## src/rtl/bin2bcd_seq_pkg.sv

```systemverilog
// Shared constants and FSM encoding for the sequential binary-to-BCD converter.
package bin2bcd_seq_pkg;

    localparam int BCD_W      = 4;
    localparam int SCR_DIGITS = 10;
    localparam int MAX_DIGITS = 9;

    typedef enum logic [1:0] {
        ST_IDLE  = 2'd0,
        ST_SHIFT = 2'd1,
        ST_DONE  = 2'd2
    } state_t;

endpackage

```

## src/rtl/bin2bcd_seq_bcd_add3.sv

```systemverilog
// Double-dabble correction cell: a BCD digit of 5 or more gets +3 before the shift.
module bcd_add3 (
    input  logic [3:0] digit,
    output logic [3:0] adj
);

    assign adj = (digit >= 4'd5) ? digit + 4'd3 : digit;

endmodule

```

## src/rtl/bin2bcd_seq.sv

```systemverilog
// Sequential shift-and-add-3 binary-to-BCD converter with registered digit outputs.
// BIN2BCD_OVF_SAT_EN: on overflow show all nines instead of the value modulo 10^DIGITS.
module bin2bcd_seq
    import bin2bcd_seq_pkg::*;
#(
    parameter int DIGITS = 8,
    parameter int BIN_W  = 27
) (
    input  logic             clk,
    input  logic             rst,
    input  logic             start,
    input  logic [BIN_W-1:0] bin,
    output logic             busy,
    output logic             done,
    output logic             ovf,
    output logic [3:0]       D0,
    output logic [3:0]       D1,
    output logic [3:0]       D2,
    output logic [3:0]       D3,
    output logic [3:0]       D4,
    output logic [3:0]       D5,
    output logic [3:0]       D6,
    output logic [3:0]       D7,
    output logic [3:0]       D8
);

    localparam int               CNT_W    = $clog2(BIN_W);
    localparam int               SCR_W    = SCR_DIGITS * BCD_W;
    localparam logic [CNT_W-1:0] CNT_LAST = CNT_W'(BIN_W - 1);

    state_t           state;
    state_t           state_nxt;
    logic             load;
    logic             shift_en;
    logic             finish;
    logic [CNT_W-1:0] cnt;
    logic [BIN_W-1:0] sr;
    logic [SCR_W-1:0] scratch;
    logic [SCR_W-1:0] adj;
    logic             ovf_c;
    logic [BCD_W-1:0] dig [MAX_DIGITS];

    function automatic logic [BCD_W-1:0] sat_digit(input logic [BCD_W-1:0] d,
                                                   input logic            over);
`ifdef BIN2BCD_OVF_SAT_EN
        return over ? 4'd9 : d;
`else
        return (over === 1'bx) ? d : d;
`endif
    endfunction

    for (genvar g = 0; g < SCR_DIGITS; g++) begin : g_add3
        bcd_add3 u_add3 (
            .digit(scratch[g*BCD_W +: BCD_W]),
            .adj  (adj[g*BCD_W +: BCD_W])
        );
    end

    always_comb begin
        ovf_c = 1'b0;
        for (int i = 0; i < SCR_DIGITS; i++) begin
            if (i >= DIGITS && scratch[i*BCD_W +: BCD_W] != '0) ovf_c = 1'b1;
        end
    end

    always_ff @(posedge clk or negedge rst) begin
        if (!rst) state <= ST_IDLE;
        else      state <= state_nxt;
    end

    // Encoding 2'b11 is unreachable; it falls back to IDLE via the default arm.
    always_comb begin
        state_nxt = state;
        load      = 1'b0;
        shift_en  = 1'b0;
        finish    = 1'b0;
        case (state)
            ST_IDLE: begin
                if (start) begin
                    load      = 1'b1;
                    state_nxt = ST_SHIFT;
                end
            end
            ST_SHIFT: begin
                shift_en = 1'b1;
                if (cnt == CNT_LAST) state_nxt = ST_DONE;
            end
            ST_DONE: begin
                finish    = 1'b1;
                state_nxt = ST_IDLE;
            end
            default: state_nxt = ST_IDLE;
        endcase
    end

    always_ff @(posedge clk or negedge rst) begin
        if (!rst) begin
            sr      <= '0;
            scratch <= '0;
            cnt     <= '0;
            busy    <= 1'b0;
            done    <= 1'b0;
            ovf     <= 1'b0;
            for (int k = 0; k < MAX_DIGITS; k++) dig[k] <= '0;
        end else begin
            done <= 1'b0;
            if (load) begin
                sr      <= bin;
                scratch <= '0;
                cnt     <= '0;
                busy    <= 1'b1;
            end
            if (shift_en) begin
                scratch <= {adj[SCR_W-2:0], sr[BIN_W-1]};
                sr      <= sr << 1;
                cnt     <= cnt + CNT_W'(1);
            end
            // Digits and ovf only move here, so the display never sees a partial result.
            if (finish) begin
                for (int k = 0; k < MAX_DIGITS; k++) begin
                    if (k < DIGITS) dig[k] <= sat_digit(scratch[k*BCD_W +: BCD_W], ovf_c);
                    else            dig[k] <= '0;
                end
                ovf  <= ovf_c;
                done <= 1'b1;
                busy <= 1'b0;
            end
        end
    end

    assign D0 = dig[0];
    assign D1 = dig[1];
    assign D2 = dig[2];
    assign D3 = dig[3];
    assign D4 = dig[4];
    assign D5 = dig[5];
    assign D6 = dig[6];
    assign D7 = dig[7];
    assign D8 = dig[8];

endmodule

```

## config.mk

```make
export PLATFORM = ihp-sg13g2
export DESIGN_NAME = bin2bcd_seq
export DESIGN_NICKNAME = d
export VERILOG_FILES = /design/src/rtl/bin2bcd_seq_pkg.sv /design/src/rtl/bin2bcd_seq_bcd_add3.sv /design/src/rtl/bin2bcd_seq.sv
export SDC_FILE = /design/constraint.sdc
export NUM_CORES = 1
export LEC_CHECK = 0
export ABC_AREA = 1
export ABC_CLOCK_PERIOD_IN_PS = 2050
export BUFFER_PORTS_ARGS = -buffer_cell sg13g2_buf_1
export CAP_MARGIN = 30
export CORE_MARGIN = 25
export CORE_UTILIZATION = 41
export DETAILED_ROUTE_END_ITERATION = 10
export GPL_TIMING_DRIVEN = 0
export PLACE_DENSITY = 0.67
export SLEW_MARGIN = 20
export SYNTH_ARGS = -nofsm -noshare
export SYNTH_HDL_FRONTEND = slang
export SYNTH_HIERARCHICAL = 1
export SYNTH_SLANG_ARGS = --single-unit
```

## constraint.sdc

```tcl
create_clock -name clk -period 2.05 [get_ports clk]
set_input_delay 0.205 -clock clk [delete_from_list [all_inputs] [get_ports clk]]
set_output_delay 0.205 -clock clk [all_outputs]
set_load 0.02 [all_outputs]
```

# ---- Yosys cells after proc, flatten, opt, wreduce, memory -nomap -nowiden
# Index checks and enable logic that the tools add are counted.
dict set report op_classes {
  addsub 11
  n_lt_le_gt_ge 10
  eq_ne 5
  n_mux 28
  n_reduce_logical 6
}
# operator n
set ops {}
lappend ops {{40-bit 2-to-1 mux} 2}
lappend ops {{27-bit 2-to-1 mux} 2}
lappend ops {{4-bit by 3-bit >= comparator with 1-bit output (second input constant)} 10}
lappend ops {{4-bit by 2-bit adder with 4-bit output (second input constant)} 9}
lappend ops {{4-bit 2-to-1 mux} 9}
lappend ops {{5-bit 2-to-1 mux} 2}
lappend ops {{1-bit 2-to-1 mux} 9}
lappend ops {{4-bit nonzero test} 2}
lappend ops {{5-bit by 1-bit adder with 5-bit output (second input constant)} 1}
lappend ops {{5-bit equality test (second input constant)} 1}
lappend ops {{2-bit 2-to-1 mux} 2}
lappend ops {{2-bit != test (second input constant)} 2}
lappend ops {{2-bit one-hot mux with 2 select lines} 1}
lappend ops {{2-bit nonzero test} 2}
lappend ops {{3-bit by 2-bit adder with 3-bit output (second input constant)} 1}
lappend ops {{3-bit 2-to-1 mux} 1}
lappend ops {{2-bit by 1-bit equality test with 1-bit output (second input constant)} 1}
lappend ops {{2-bit equality test (second input constant)} 1}
lappend ops {{2-bit zero test} 1}
lappend ops {{2-bit AND reduction} 1}
dict set report word_totals {
  regBits 109
  input_bits 30
  out_inout_bits 39
}

# ---- Longest topological paths before layout
# Gate-level depths: netlist of run 1.
dict set report depth {
  ltp_word 4
  mapped_depth 9
  depth_no_buf 9
}

# ---- Hierarchy
# Netlist of run 1, hierarchy kept.
# mod instances cells_per_inst area_per_inst_um2 seq_area_each_um2
set modules_own_cells {}
lappend modules_own_cells {bin2bcd_seq 1 463 8115.4 5339.8}
lappend modules_own_cells {bcd_add3 10 14 134.3 0.0}

# ---- Worst setup path after synthesis of run 1
# OpenSTA, ideal clock, no wires.
dict set report synth_path {
  path_kind {input to register}
  startpoint {input start}
  endpoint {register sr[22]}
  setup_ns 0.127
  arrival_ns 0.687
  setup_slack_ns 1.236
  path_stages 6
  n_path_buf 2
  cell_sequence {nand2_1 nor2_1 buf_2 buf_2 a22oi_1 o21ai_1}
}
dict set report synth_via {
  elab_chain_cells 3
}
# element line
set synth_lines {}
lappend synth_lines {{start, declared} bin2bcd_seq.sv:11} ;# input logic start,
lappend synth_lines {{1-bit 2-to-1 mux} bin2bcd_seq.sv:79} ;# if (start) begin
lappend synth_lines {{1-bit 2-to-1 mux} bin2bcd_seq.sv:77} ;# case (state)
lappend synth_lines {{2-bit nonzero test (no source line)} n/a}
lappend synth_lines {{end signal, assigned} bin2bcd_seq.sv:108} ;# sr <= bin;
lappend synth_lines {{end signal, assigned} bin2bcd_seq.sv:115} ;# sr <= sr << 1;
lappend synth_lines {{end, declared} bin2bcd_seq.sv:37} ;# logic [BIN_W-1:0] sr;
# No other way between the ends.
# A chain may end at the register's enable or synchronous reset.

# ---- Worst setup path in the final report of run 1
dict set report layout_path {
  startpoint {register state[1]}
  endpoint {register cnt[0]}
}
dict set report layout_via {
  elab_chain_cells 3
}
# element line
set layout_lines {}
lappend layout_lines {{start, declared} bin2bcd_seq.sv:31} ;# state_t state;
lappend layout_lines {{start signal, assigned} bin2bcd_seq.sv:68} ;# else state <= state_nxt;
lappend layout_lines {{2-bit by 1-bit equality test with 1-bit output / 2-bit zero test (equally long branches)} bin2bcd_seq.sv:77}
lappend layout_lines {{1-bit 2-to-1 mux} bin2bcd_seq.sv:77}
lappend layout_lines {{5-bit 2-to-1 mux / 2-bit nonzero test (equally long branches)} n/a}
lappend layout_lines {{end signal, assigned} bin2bcd_seq.sv:116} ;# cnt <= cnt + CNT_W'(1);
lappend layout_lines {{end, declared} bin2bcd_seq.sv:36} ;# logic [CNT_W-1:0] cnt;
# Parallel ways exist; a longest one is shown, timed or not.

==> impl_metrics.csv, run 1 <==
group,metric,value,unit
critical_path,setup.worst_path.start,"state[1]",
hold_path,hp-class,"primary input to flop",
detailed_routing,drcViolationCount,0,
critical_path,crit_family,"buffers and inverters",
global_route,grt_pass1_vias,4322,
clock_network,clk_latency,0.30,ns
finish,syn2layout_area_growth,16.6,%
critical_path,ff2ff_path_depth,9,
critical_path,cp.depth,9,
critical_path,r2r_slack,0.74,ns
detailed_routing,finalWirelength,17700,um
clock_network,clkTransAtPathRegs,0.03,ns
power,p_total,0.00902,W
synth,yosysWarnings,13,
sta,hold_viol_final,0,
floorplanning,boundaryPins,69,
sta,finalSetupViolCount,0,
sta,fin_crit,1.31,ns
floorplanning,core,22300,um^2
sta,skew,0.0112,ns
detailed_routing,wire_per_inst,24.2,um
power,clkPwrFrac,19.6,%
global_route,grt.total_usage,5.97,%
finish,num-fill-cells,1309,
power,comb_power_share,28.7,%
critical_path,cp_slowest_cell,"buf_1",
floorplanning,die_h,202,um
clock_network,postCtsSetupBuffers,0,
floorplanning,die_area,40700,um^2
floorplanning,taps,0,
power,p_sw,0.00259,W
sta,fmax,762,MHz
critical_path,r2r_start,"state[1]",
clock_network,clock_sinks,109,
power,ir_worst_vdd,10.8,mV
finish,largestRegisters,"scratch x40, sr x27, cnt x5",
sta,holdWs,0.0862,ns
clock_network,htreeDepth,4,
sta,slew_headroom,90.3,%
critical_path,crit_path_cell_trace,"inv_2, nand2_1, nor2_1, nor2_2, inv_2, buf_1, buf_4, buf_1, a21oi_1",
critical_path,crit_arrival,1.47,ns
detailed_routing,via_per_inst,5.67,
detailed_routing,dr.pass1.iters,4,
place,portBuffers,64,
global_route,grt_start_max_net_pins,17,
finish,fin_nets,761,
place,place_inst,712,
detailed_routing,postRouteAntennaNets,0,
critical_path,critPathRequiredTime,2.21,ns
critical_path,slowest_delay,0.20,ns
clock_network,cts_tree,"built",
synth,syn_area,9440,um^2
status,violations,"fanout limit",
detailed_routing,vias,4148,
critical_path,r2r-end,"cnt[0]",
critical_path,critPathCapture,"cnt[0]",
synth,avgSynthCellArea,15.7,um^2
place,hpwl,14000,um
clock_network,cts_hold_buf,0,
place,gp_congestion,0.512,
hold_path,hp-start,"bin[0]",
finish,largest_register_ff_count,40,
sta,worst_pin_slew,0.243,ns
critical_path,crit_buf_inv,5,
sta,fanout_violations,1,
flow_run,cap_viol_max_count,0,
finish,regMostFlops,"scratch",
clock_network,numCtsBuffers,17,
critical_path,crit_type,"flop to flop",
power,p_leak,768,nW
clock_network,ctsRootBufferMaster,"buf_8",
finish,fin_cells,732,
power,power_frac_seq,51.7,%
detailed_routing,drt_iter0_markers,207,
power,switching_share,28.7,%
sta,setup_ws,0.737,ns
critical_path,end_kind,"flop",
critical_path,critPathLaunchType,"flop",
floorplanning,fp-row-count,39,
floorplanning,die_x,202,um
sta,rsz0062_at_grt,"false",
critical_path,crit_fanout,8,
synth,synthCells,602,
power,internal_power,0.00643,W
finish,num_antenna_cells,0,
clock_network,clock_path_buffers,2,
status,status,"complete, but fails checks",
sta,fin_crit_sh,64.0,%
clock_network,cts_resized,0,
power,power_density,820,nW/um^2
sta,drv_slew,0,
floorplanning,start_util,42.4,%
finish,drive_gt1_share,11.9,%
place,place_ws,0.609,ns
global_route,grt_first_pass_wirelength,28800,um
global_route,antenna_found_initial,0,
global_route,grt_overflow,0,
layout by cell type (no fill, tap or decap), drive strengths merged, types with 4 or more instances in the layout:
cell	n
a21oi	45
a22oi	11
buf	152
dfrbpq	109
inv	94
nand2	157
nand3	28
nor2	41
nor2b	12
o21ai	56
tielo	4
xnor2	19
metrics by stage:
| stage | cell area [um^2] | setup TNS, ns | util, % |
|---|---|---|---|
| 6_report | 11000 | 0 | 49.4 |
| 5_1_grt | 11000 | 0 | 49.4 |
| 4_1_cts | 11000 | 0 | 49.4 |
| 3_5_place_dp | 10200 | 0 | 46.0 |
| 3_3_place_gp | 9930 | -105.95 | 44.6 |
| 2_1_floorplan | 9470 | 0 | - |
layer usage:
metal   vias to the layer above  global-route usage [%]  wire length, um
Metal4                        0                  0.0318              308
Metal3                       62                    10.2             8350
Metal2                     1859                    14.1             9040
Metal5                        -                       0                0
Metal1                     2227                       -                -
power by group through the flow:
stage / sequential, W / combinational (W) / clock [W]
final: 0.00466 / 0.00259 / 0.00177
after global routing: 0.00475 / 0.00296 / 0.00187
after CTS: 0.00467 / 0.00263 / 0.00179
after detailed placement: 0.00469 / 0.00261 / 0
after global placement: 0.00468 / 0.00243 / 0
after floorplan: 0.00473 / 0.00177 / 0
tightest hold or removal path: cells and delay by family:
| kind | cells | cell delay, ns |
|---|---|---|
| buffers and inverters | 2 | 0.08 |
| AO/OA/AOI/OAI | 1 | 0.06 |
final cells by class:
cell class | instances | area (um^2) | share of cell area, %
buffer | 28 | 256 | 2.32
clock buffer | 17 | 749 | 6.81
clock inverter | 3 | 16.3 | 0.148
inverter | 91 | 572 | 5.19
multi-input combinational | 373 | 3270 | 29.7
sequential | 109 | 5340 | 48.5
tie | 4 | 29.0 | 0.264
timing repair buffer | 107 | 777 | 7.05
worst min path at each step:
stage | endpoint | slack (ns) | cells after the start
final | sr[0] | 0.09 | 3
after global routing | sr[0] | 0.06 | 3
after CTS | sr[0] | 0.06 | 3
after detailed placement | scratch[0] | 0.28 | 2
after global placement | scratch[0] | 0.28 | 2
after floorplan | scratch[0] | 0.27 | 2
Power figures use the tool's default switching activity.
==> inputs of run 2 (changes only) <==
--- a/config.mk
+++ b/config.mk
@@ -5,15 +5,15 @@
 export SDC_FILE = /design/constraint.sdc
 export NUM_CORES = 1
 export LEC_CHECK = 0
-export ABC_AREA = 1
-export ABC_CLOCK_PERIOD_IN_PS = 2050
+export ABC_AREA = 0
+export ABC_CLOCK_PERIOD_IN_PS = 1100
 export BUFFER_PORTS_ARGS = -buffer_cell sg13g2_buf_1
 export CAP_MARGIN = 30
 export CORE_MARGIN = 25
 export CORE_UTILIZATION = 41
 export DETAILED_ROUTE_END_ITERATION = 10
 export GPL_TIMING_DRIVEN = 0
-export PLACE_DENSITY = 0.67
+export PLACE_DENSITY = 0.69
 export SLEW_MARGIN = 20
 export SYNTH_ARGS = -nofsm -noshare
 export SYNTH_HDL_FRONTEND = slang
==> constraint.sdc (replaced) <==
create_clock -name clk -period 1.1 [get_ports clk]
set_input_delay 0.11 -clock clk [delete_from_list [all_inputs] [get_ports clk]]
set_output_delay 0.11 -clock clk [all_outputs]
set_load 0.02 [all_outputs]
==> impl_metrics.csv, run 2 <==
group,metric,value,unit
finish,largest_register_ff_count,40,
critical_path,critPathRequiredTime,1.25,ns
finish,multi_input_area,3510,um^2
sta,fin_crit_sh,95.7,%
critical_path,r2r-end,"sr[25]",
critical_path,r2r_start,"state[1]",
detailed_routing,wl_metal4,161,um
detailed_routing,finalWirelength,18300,um
sta,hold_viol_final,0,
detailed_routing,wire_per_inst,28.9,um
hold_path,hold_end,"sr[23]",
critical_path,r2r_slack,0.05,ns
finish,largestRegisters,"scratch x40, sr x27, cnt x5",
detailed_routing,vias,4065,
global_route,grt_pass1_vias,4256,
power,ir_worst_vdd,14.6,mV
floorplanning,core,23100,um^2
sta,fin_crit,1.05,ns
critical_path,crit_path_cell_trace,"nor2b_1, buf_4, buf_4, buf_2, buf_8, a22oi_1, o21ai_1",
finish,mostFrequentLayoutCells,"dfrbpq_1 (108), a22oi_1 (104), buf_1 (100)",
global_route,antenna_found_initial,0,
clock_network,numCtsBuffers,17,
global_route,grt_overflow,0,
place,gp_congestion,0.526,
sta,worst_pin_slew,0.249,ns
floorplanning,die_x,203,um
synth,avgSynthCellArea,19.2,um^2
global_route,grt.total_usage,5.88,%
clock_network,ctsRootBufferMaster,"buf_8",
hold_path,hold-path-cell-count,3,
sta,setup_ws,0.0468,ns
sta,holdWs,0.0194,ns
clock_network,cts_hold_buf,0,
floorplanning,die_area,41300,um^2
global_route,grt_first_pass_wirelength,28600,um
place,place_ws,-0.414,ns
critical_path,crit_fanout,8,
sta,fanout_violations,1,
detailed_routing,drt_iter0_markers,277,
flow_run,cap_viol_max_count,0,
finish,fin_nets,663,
clock_network,clock_sinks,109,
sta,drv_slew,0,
finish,final_common_cell,"dfrbpq_1",
place,hpwl,14000,um
floorplanning,die_h,203,um
critical_path,slowest_delay,0.20,ns
finish,num-fill-cells,1303,
floorplanning,boundaryPins,69,
detailed_routing,dr.pass1.iters,4,
floorplanning,start_util,41.7,%
critical_path,crit_top_cell,"buf_4",
floorplanning,taps,0,
critical_path,ff2ff_path_depth,7,
floorplanning,fp-row-count,40,
clock_network,cts_tree,"built",
global_route,grt_start_max_net_pins,17,
detailed_routing,via_per_inst,6.41,
detailed_routing,postRouteAntennaNets,0,
synth,syn_area,9630,um^2
synth,yosysWarnings,13,
sta,skew,0.00438,ns
critical_path,critPathLaunchType,"flop",
clock_network,clk_latency,0.29,ns
critical_path,cp_slowest_cell,"dfrbpq_2",
critical_path,crit_buf_inv,4,
critical_path,end_kind,"flop",
power,power_density,1330,nW/um^2
finish,num_antenna_cells,0,
detailed_routing,drt-metal2-wl,9610,um
place,portBuffers,64,
finish,final_cell_area,11300,um^2
clock_network,clkTransAtPathRegs,0.03,ns
hold_path,hp-class,"primary input to flop",
finish,drive_gt1_share,13.4,%
critical_path,crit_type,"flop to flop",
finish,syn2layout_area_growth,17.8,%
sta,slew_headroom,90.1,%
hold_path,hp-start,"bin[23]",
sta,fmax,949,MHz
clock_network,clock_path_buffers,2,
critical_path,crit_family,"buffers and inverters",
status,violations,"fanout limit",
finish,seq_area,5340,um^2
synth,synthCells,501,
detailed_routing,wl_metal3,8580,um
critical_path,setup.worst_path.start,"state[1]",
clock_network,htreeDepth,4,
sta,finalSetupViolCount,0,
power,p_leak,810,nW
status,status,"complete, but fails checks",
place,dpl_cell_area,10400,um^2
detailed_routing,drcViolationCount,0,
finish,regMostFlops,"scratch",
critical_path,crit_arrival,1.21,ns
run 2: power by group:
part	total, W	switching [W]	internal [W]
registers	0.00814	0.00101	0.00713
logic	0.00366	0.00160	0.00206
clock network	0.00329	0.00111	0.00218
total	0.0151	0.00372	0.0114
run 2: timing repair:
item,in CTS,in global routing
setup endpoints to repair,60,56
pin swaps,0,2
gates resized for setup,20,14
setup buffers,0,0
run 2: cell type report:
cell class / instances / area share [%]
tie cells: 4 / 0.256
clock inverters: 3 / 0.144
inverters: 57 / 2.75
repair buffers: 110 / 8.14
multi-input cells: 301 / 31.0
plain buffers: 33 / 4.00
clock buffers: 17 / 6.61
flip-flops and latches: 109 / 47.1
run 2: per-layer routing:
metal | global-route usage [%] | vias up | part of all wire, %
Metal1 | - | 2130 | -
Metal2 | 14.1 | 1900 | 52
Metal3 | 9.88 | 35 | 47
Metal4 | 0 | 0 | 0.88
Metal5 | 0 | - | 0
run 2: how the worst max path moves through the flow:
stage / to / cells after the start / slack [ns]
final: sr[25] / 7 / 0.05
after global placement: D3[2] / 1 / -1.87
after detailed placement: D3[2] / 7 / -0.41
after global routing: sr[25] / 7 / -0.009
after floorplan: cnt[4] / 6 / 0.25
after CTS: scratch[19] / 9 / 0.002
run 2: tightest hold or removal path: stages:
cell and delay, ns:
buf_1 0.05, a22oi_1 0.06, o21ai_1 0.05
run 2: metrics by stage:
stage / power [W] / std cells / utilization [%] / TNS, ns
after floorplan: 0.0107 / 504 / - / 0
after global placement: 0.0114 / 568 / 43.8 / -199.44
after detailed placement: 0.0117 / 614 / 45.3 / -15.28
after CTS: 0.0151 / 634 / 48.9 / 0
after global routing: 0.0158 / 634 / 49.1 / -0.00883
final: 0.0151 / 634 / 49.1 / 0
==> inputs of run 3 (changes only) <==
--- a/config.mk
+++ b/config.mk
@@ -9,6 +9,7 @@
 export ABC_CLOCK_PERIOD_IN_PS = 1100
 export BUFFER_PORTS_ARGS = -buffer_cell sg13g2_buf_1
 export CAP_MARGIN = 30
+export CORE_ASPECT_RATIO = 1.25
 export CORE_MARGIN = 25
 export CORE_UTILIZATION = 41
 export DETAILED_ROUTE_END_ITERATION = 10
==> impl_metrics.csv, run 3 (synthesis results as in run 2) <==
group,metric,value,unit
critical_path,crit_arrival,1.23,ns
detailed_routing,via_per_inst,6.46,
sta,slew_headroom,89.5,%
clock_network,postCtsSetupBuffers,0,
hold_path,hold-path-cell-count,3,
finish,num_antenna_cells,0,
finish,final_common_cell,"dfrbpq_1",
power,switching_share,24.5,%
finish,syn2layout_area_growth,18.0,%
finish,largestRegisters,"scratch x40, sr x27, cnt x5",
detailed_routing,wire_per_inst,28.2,um
critical_path,setup.worst_path.start,"state[0]",
critical_path,crit_buf_inv,5,
floorplanning,die_area,41400,um^2
detailed_routing,finalWirelength,17900,um
place,gp_congestion,0.525,
detailed_routing,postRouteAntennaNets,0,
sta,worst_pin_slew,0.262,ns
finish,fin_cells,635,
clock_network,ctsRootBufferMaster,"buf_8",
critical_path,crit_type,"flop to flop",
floorplanning,taps,0,
power,power_frac_seq,54.0,%
place,portBuffers,64,
global_route,grt_overflow,0,
critical_path,critPathLaunchType,"flop",
sta,drv_slew,0,
floorplanning,core,22700,um^2
global_route,antenna_found_initial,0,
clock_network,clock_sinks,109,
floorplanning,start_util,42.5,%
sta,setup_ws,0.0460,ns
critical_path,r2r_start,"state[0]",
finish,regMostFlops,"scratch",
critical_path,critPathRequiredTime,1.28,ns
sta,fin_crit_sh,95.8,%
critical_path,ff2ff_path_depth,7,
critical_path,slowest_delay,0.19,ns
power,p_sw,0.00369,W
power,ir_worst_vdd,19.5,mV
global_route,grt_start_max_net_pins,17,
clock_network,htreeDepth,4,
finish,largest_register_ff_count,40,
detailed_routing,vias,4102,
power,clkPwrFrac,21.8,%
clock_network,clock_path_buffers,2,
critical_path,cp_slowest_cell,"dfrbpq_2",
critical_path,r2r_slack,0.05,ns
sta,fmax,949,MHz
sta,holdWs,0.0178,ns
clock_network,clk_latency,0.30,ns
sta,fanout_violations,1,
floorplanning,die_x,187,um
critical_path,end_kind,"flop",
hold_path,hp-class,"primary input to flop",
place,place_ws,-0.432,ns
global_route,grt.total_usage,5.94,%
sta,finalSetupViolCount,0,
power,p_leak,785,nW
clock_network,clkTransAtPathRegs,0.03,ns
critical_path,crit_top_cell,"buf_8",
power,internal_power,0.0114,W
critical_path,crit_fanout,8,
clock_network,numCtsBuffers,17,
global_route,grt_first_pass_wirelength,28000,um
sta,hold_viol_final,0,
critical_path,r2r-end,"D3[1]",
hold_path,hp-start,"bin[12]",
sta,skew,0.00452,ns
sta,rsz0062_at_grt,"false",
detailed_routing,dr.pass1.iters,4,
hold_path,hold_end,"sr[12]",
critical_path,crit_family,"buffers and inverters",
finish,mostFrequentLayoutCells,"dfrbpq_1 (107), a22oi_1 (104), buf_1 (98)",
detailed_routing,drcViolationCount,0,
floorplanning,boundaryPins,69,
finish,drive_gt1_share,13.7,%
global_route,grt_pass1_vias,4194,
finish,fin_nets,664,
place,place_inst,613,
floorplanning,fp-row-count,44,
detailed_routing,drt_iter0_markers,205,
finish,utilization,50.1,%
place,hpwl,13700,um
floorplanning,die_h,221,um
status,violations,"fanout limit",
status,status,"complete, but fails checks",
clock_network,cts_tree,"built",
critical_path,crit_path_cell_trace,"buf_8, nand2b_1, buf_4, buf_8, buf_8, buf_2, mux2_1",
power,power_density,1330,nW/um^2
flow_run,cap_viol_max_count,0,
power,p_total,0.0151,W
sta,fin_crit,1.05,ns
power,comb_power_share,24.2,%
finish,num-fill-cells,1254,
## run 3: area by class of cell
class	count	area (um^2)	area share, %
flip-flops and latches	109	5340	47.1
multi-input cells	301	3510	30.9
repair buffers	111	933	8.21
clock buffers	17	749	6.60
plain buffers	33	459	4.04
inverters	57	312	2.75
tie cells	4	29.0	0.256
clock inverters	3	16.3	0.144
## run 3: how the worst max path moves through the flow
| stage | end | cells past startpoint |
|---|---|---|
| 2_1_floorplan | cnt[4] | 6 |
| 3_3_place_gp | D3[2] | 1 |
| 3_5_place_dp | D5[2] | 7 |
| 4_1_cts | scratch[38] | 8 |
| 5_1_grt | sr[18] | 7 |
| 6_report | D3[1] | 7 |
## run 3: through the flow
stage	area [um^2]	setup TNS (ns)
finish	11400	0
global route	11400	0
CTS	11300	0
detailed placement	10400	-13.31
global placement	10100	-197.13
floorplan	9650	0
## run 3: tightest hold or removal path, stage by stage
cell and delay, ns:
buf_1 0.05, a22oi_1 0.06, o21ai_1 0.05
## run 3: what timing repair did
action | 4_1_cts | 5_1_grt
endpoints found under the hold margin | 2 | 0
gates cloned | 0 | 0
endpoints found under the setup margin | 75 | 57
resized for setup | 20 | 15
hold buffers | 2 | 0
## run 3: power by group through the flow
stage | combinational [W] | clock, W | sequential [W]
floorplan | 0.00281 | 0 | 0.00793
CTS | 0.00362 | 0.00335 | 0.00813
detailed placement | 0.00355 | 0 | 0.00818
finish | 0.00365 | 0.00328 | 0.00814
global placement | 0.00328 | 0 | 0.00814
global route | 0.00402 | 0.00348 | 0.00830
## run 3: per-layer routing
metal   track usage, %  up-vias  wire length [um]
Metal5               0        -                 0
Metal4           0.227        0               328
Metal3            9.62       65              8290
Metal2            14.4     1907              9320
Metal1               -     2130                 -
